[config.mk]
export PLATFORM = asap7
export DESIGN_NAME = sort_result_streamer
export DESIGN_NICKNAME = d
export VERILOG_FILES = /design/src/rtl/sort_result_streamer.sv
export SDC_FILE = /design/constraint.sdc
export NUM_CORES = 1
export LEC_CHECK = 0
export BUFFER_PORTS_ARGS = -buffer_cell BUFx2_ASAP7_75t_R
export CAP_MARGIN = 20
export CORE_MARGIN = 0.75
export CORE_UTILIZATION = 51
export CORNER = BC
export DETAILED_ROUTE_END_ITERATION = 8
export PLACE_DENSITY = 0.89
export SYNTH_ARGS = -nofsm -noshare
export SYNTH_HDL_FRONTEND = slang
export SYNTH_SLANG_ARGS = --single-unit
[constraint.sdc]
# times in ps, capacitances in fF
create_clock -name clk -period 190 [get_ports clk]
set_input_delay 19 -clock clk [delete_from_list [all_inputs] [get_ports clk]]
set_output_delay 19 -clock clk [all_outputs]
set_load 1 [all_outputs]
[src/rtl/sort_result_streamer.sv]
// rtl/sort_result_streamer.sv - captures a sorter's packed result and streams it out per element
// while flagging any descending step as an order error.
module sort_result_streamer #(
    parameter  int N  = 4,
    parameter  int W  = 8,
    localparam int IW = $clog2(N)
) (
    input  logic            clk,
    input  logic            rst_n,
    input  logic            done,
    input  logic [N*W-1:0]  data_in,
    output logic            out_valid,
    input  logic            out_ready,
    output logic [W-1:0]    out_data,
    output logic [IW-1:0]   out_index,
    output logic            out_last,
    output logic            busy,
    output logic            order_err,
    output logic            overrun
);

    typedef enum logic {IDLE, STREAM} state_t;

    state_t          state_q, state_d;
    logic            done_q;
    logic [W-1:0]    frame_q [N];
    logic [IW-1:0]   idx_q;
    logic [W-1:0]    prev_q;
    logic            order_err_q;
    logic            overrun_q;
    logic            cap, xfer, at_last, last_xfer, load;

    assign cap       = done & ~done_q;
    assign out_valid = (state_q == STREAM);
    assign busy      = out_valid;
    assign out_data  = frame_q[idx_q];
    assign out_index = idx_q;
    assign at_last   = (idx_q == IW'(N - 1));
    assign out_last  = out_valid & at_last;
    assign xfer      = out_valid & out_ready;
    assign last_xfer = xfer & at_last;
    assign order_err = order_err_q;
    assign overrun   = overrun_q;
    // A capture edge is honoured from IDLE or when it coincides with the final beat (no bubble).
    assign load      = cap & ((state_q == IDLE) | last_xfer);

    always_ff @(posedge clk or negedge rst_n) begin
        if (!rst_n) begin
            state_q <= IDLE;
        end else begin
            state_q <= state_d;
        end
    end

    always_comb begin
        state_d = state_q;
        case (state_q)
            IDLE:    if (cap) state_d = STREAM;
            STREAM:  if (last_xfer && !cap) state_d = IDLE;
            default: state_d = IDLE;
        endcase
    end

    always_ff @(posedge clk or negedge rst_n) begin
        if (!rst_n) begin
            // done_q starts high so a done already asserted at reset release is not an edge.
            done_q      <= 1'b1;
            idx_q       <= '0;
            prev_q      <= '0;
            order_err_q <= 1'b0;
            overrun_q   <= 1'b0;
            for (int i = 0; i < N; i++) frame_q[i] <= '0;
        end else begin
            done_q    <= done;
            overrun_q <= cap & (state_q == STREAM) & ~last_xfer;
            if (load) begin
                for (int i = 0; i < N; i++) frame_q[i] <= data_in[i*W +: W];
                idx_q       <= '0;
                order_err_q <= 1'b0;
            end else if (xfer) begin
                if (!at_last) begin
                    idx_q  <= idx_q + IW'(1);
                    prev_q <= out_data;
                end
                if (idx_q != '0 && out_data < prev_q) order_err_q <= 1'b1;
            end
        end
    end

endmodule

==> flow_metrics.tcl <==
set metrics [dict create \
    outcome "finished with violations" \
    violations "negative setup slack" \
    dieArea_um2 99.4 \
    clock_sinks 46 \
    critPathMostFrequentCell "BUFx6f" \
    io_pins 51 \
    setup_ws_ps -37.2 \
    wirelength_um 1060 \
    maxSlewHeadroom_pct 71.6 \
    leakage_nw 31.8 \
    fmax_ghz 4.40 \
    clock_latency_ps 43 \
    drtPass1Iterations 4 \
    irDropWorstVdd_mv 11.8 \
    slew_viol_final 0 \
    synthSimpleGateAreaFrac_pct 19.2 \
    htree_levels 2 \
    synthDistinctLibCells 31 \
    final_layout_size_suffix_gt1_share_pct 58.3 \
    drc_errors 0 \
    grt_pass1_vias 3007 \
    ff2ff_path_depth 9 \
    drtAntennaViolNets 0 \
    syn_inst 239 \
    fin_nets 479 \
    max-cap-violations 0 \
    synth_comb_area_leader "compound AO/OA/AOI/OAI gates" \
    final_cell_mix "111 x BUFx2, 46 x DFFASRHQNx1, 46 x TIEHIx1, 38 x AO21x1, 32 x BUFx3" \
    grt_use_m4_pct 2.10 \
    power.total_w 0.00277 \
    initial_utilization_pct 51.9 \
    synth_ff_type "DFFASRHQNx1" \
    rows 31 \
    place_ws_ps -10.1 \
    crit_family "buffers and inverters" \
    synth_area_per_cell_um2 0.153 \
    final_hold_viol_count 0 \
    register_area_um2 17.4 \
    place_congestion 0.559 \
    synthAdderAreaFrac_pct 0.358 \
    path_cells "BUFx6f > BUFx6f > INVx8 > BUFx6f > AOI21x1 > AO21x1 > BUFx3" \
    cp.arrival_ps 208 \
    max_stage_delay_ps 57 \
    drt_iter0_markers 42 \
    fp.coreArea_um2 70.5 \
    grt_max_degree 26 \
    grt_util_m2_pct 22.4 \
    clk_pin_slew_ps 34 \
    layout_commonest_cell "BUFx2" \
    dp_hpwl_um 528 \
    die_y_um 9.97 \
    tightest_slew_ps 91.0 \
    synth_area_um2 36.6 \
    synth_xor_area_share_pct 0 \
    diodes 0 \
    period_share_pct 120 \
    synth_compound_area_share_pct 25.6 \
    ys_seq_area_share_pct 47.6 \
    root_buffer "BUFx2" \
    numCtsBuffers 5 \
    min_period_ps 227 \
    dpl_cell_area_um2 45.5 \
    critPathKind "reg2out" \
    finish.utilization_pct 81.1 \
    m3_usage_pct 25.2 \
    avgViaCountPerCell 6.39 \
    path_depth 7 \
    setup_viol 43 \
    power.density_nw_per_um2 48500 \
    fillers 239 \
    busiest_layer "M3" \
    fin_area_um2 57.2 \
    grt_setup_unrepaired "yes" \
    yosysWarnings 1 \
    cp.required_ps 171 \
    hp-class "in2reg" \
    tritoncts "built" \
    die_w_um 9.97 \
    cts_max_path_buffers 2 \
    syn2layout_area_growth_pct 56.2 \
    multi_input_area_um2 18.9 \
    gr-total-overflow 0 \
    crit_buf_inv 5 \
    grt_first_pass_wirelength_um 1380 \
    ys_seq_elements 46 \
    wl_per_cell_um 2.09 \
    start_kind "flip-flop" \
    vias 3235 \
    clock_skew_ps 5.37 \
    endpoint_kind "primary output" \
    worstPathMaxFanout 6 \
    crit_slowest_cell "DFFASRHQNx1" \
    hold_depth 3 \
    io_buffers 50 \
    grt_use_total_pct 10.9 \
    ys_async_sr_fraction_pct 100 \
]
worst paths after layout:
check	start	end	slack, ps
hold reg to reg	frame_q[0]	frame_q[0]	50
hold / removal	done	overrun	2
setup reg to reg	out_index[0]	order_err	-36
setup / recovery	out_index[0]	out_data[0]	-37
max in group asynchronous	rst_n	frame_q[8]	124
min in group asynchronous	rst_n	order_err	5
cells in the mapped netlist, types with 2 or more instances:
cell type | count | area (µm²)
OR3x1 | 2 | 0.175
AOI21x1 | 3 | 0.350
AOI211x1 | 2 | 0.350
AO21x1 | 39 | 3.41
BUFx3 | 2 | 0.175
AO33x2 | 2 | 0.292
BUFx2 | 9 | 0.656
OR2x2 | 2 | 0.175
OA21x2 | 12 | 1.22
INVx1 | 17 | 0.744
AO211x2 | 11 | 2.57
OA211x2 | 5 | 0.583
DFFASRHQNx1 | 46 | 17.4
AND3x1 | 4 | 0.350
AND2x2 | 17 | 1.49
BUFx6f | 4 | 0.583
NOR2x1 | 28 | 2.45
NAND2x1 | 21 | 1.84
metrics by stage:
stage | hold WS, ps | std cells | TNS, ps
after CTS | 2.64 | 492 | -451
after global placement | 24.2 | 410 | -7.04
after floorplan | -6.79 | 284 | -4.50
final | 2.38 | 506 | -1099
after global routing | 1.78 | 506 | -1237
after detailed placement | 24.4 | 410 | -11.0
routing by layer:
layer	routed length (µm)	up-vias
M7	0	-
M6	0	0
M5	58	0
M4	90	56
M3	599	275
M2	309	1742
M1	-	1162
area by class of cell:
class | instances | share of cell area (%)
repair buffers | 167 | 26.5
clock inverters | 2 | 0.306
tie cells | 46 | 3.52
clock buffers | 6 | 1.05
multi-input cells | 157 | 33.1
flip-flops and latches | 46 | 30.5
repair inverters | 1 | 0.204
well taps | 62 | 3.16
inverters | 19 | 1.66
registers in the layout (all words and copies together) (netlist names):
signal / flops
frame_q: 32
overrun: 1
out_index: 2
busy: 1
prev_q: 8
order_err: 1
done_q: 1
where the power goes:
part | internal, W | leakage (nW) | switching, W
Combinational | 0.000993 | 25.8 | 0.000753
Clock | 0.0000800 | 0.576 | 0.000129
Sequential | 0.000621 | 5.39 | 0.000196
Total | 0.00169 | 31.8 | 0.00108
worst reg2reg max path, stage delays in order, from the launching register on:
cell and delay [ps]:
DFFASRHQNx1 57, BUFx6f 21, BUFx6f 16, NAND2x2 6, OA211x2 29, BUFx3 15
AOI211x1 11, AO221x1 21, AO211x2 21, AO31x2 15
cells by family after synthesis:
logic type | count (synthesis)
buffers and inverters | 35
adder cells (fa/ha/maj) | 1
AND/OR/NAND/NOR | 78
AO/OA/AOI/OAI | 78
other | 1
flip-flops | 46
timing repair:
action	in CTS	in global routing
hold buffers	64	0
gates cloned	4	5
setup buffers	6	10
resized for setup	28	64
setup endpoints to repair	27	42
hold endpoints to repair	63	0
pin swaps	5	12
No activity file was read; power rests on OpenSTA's default activity.
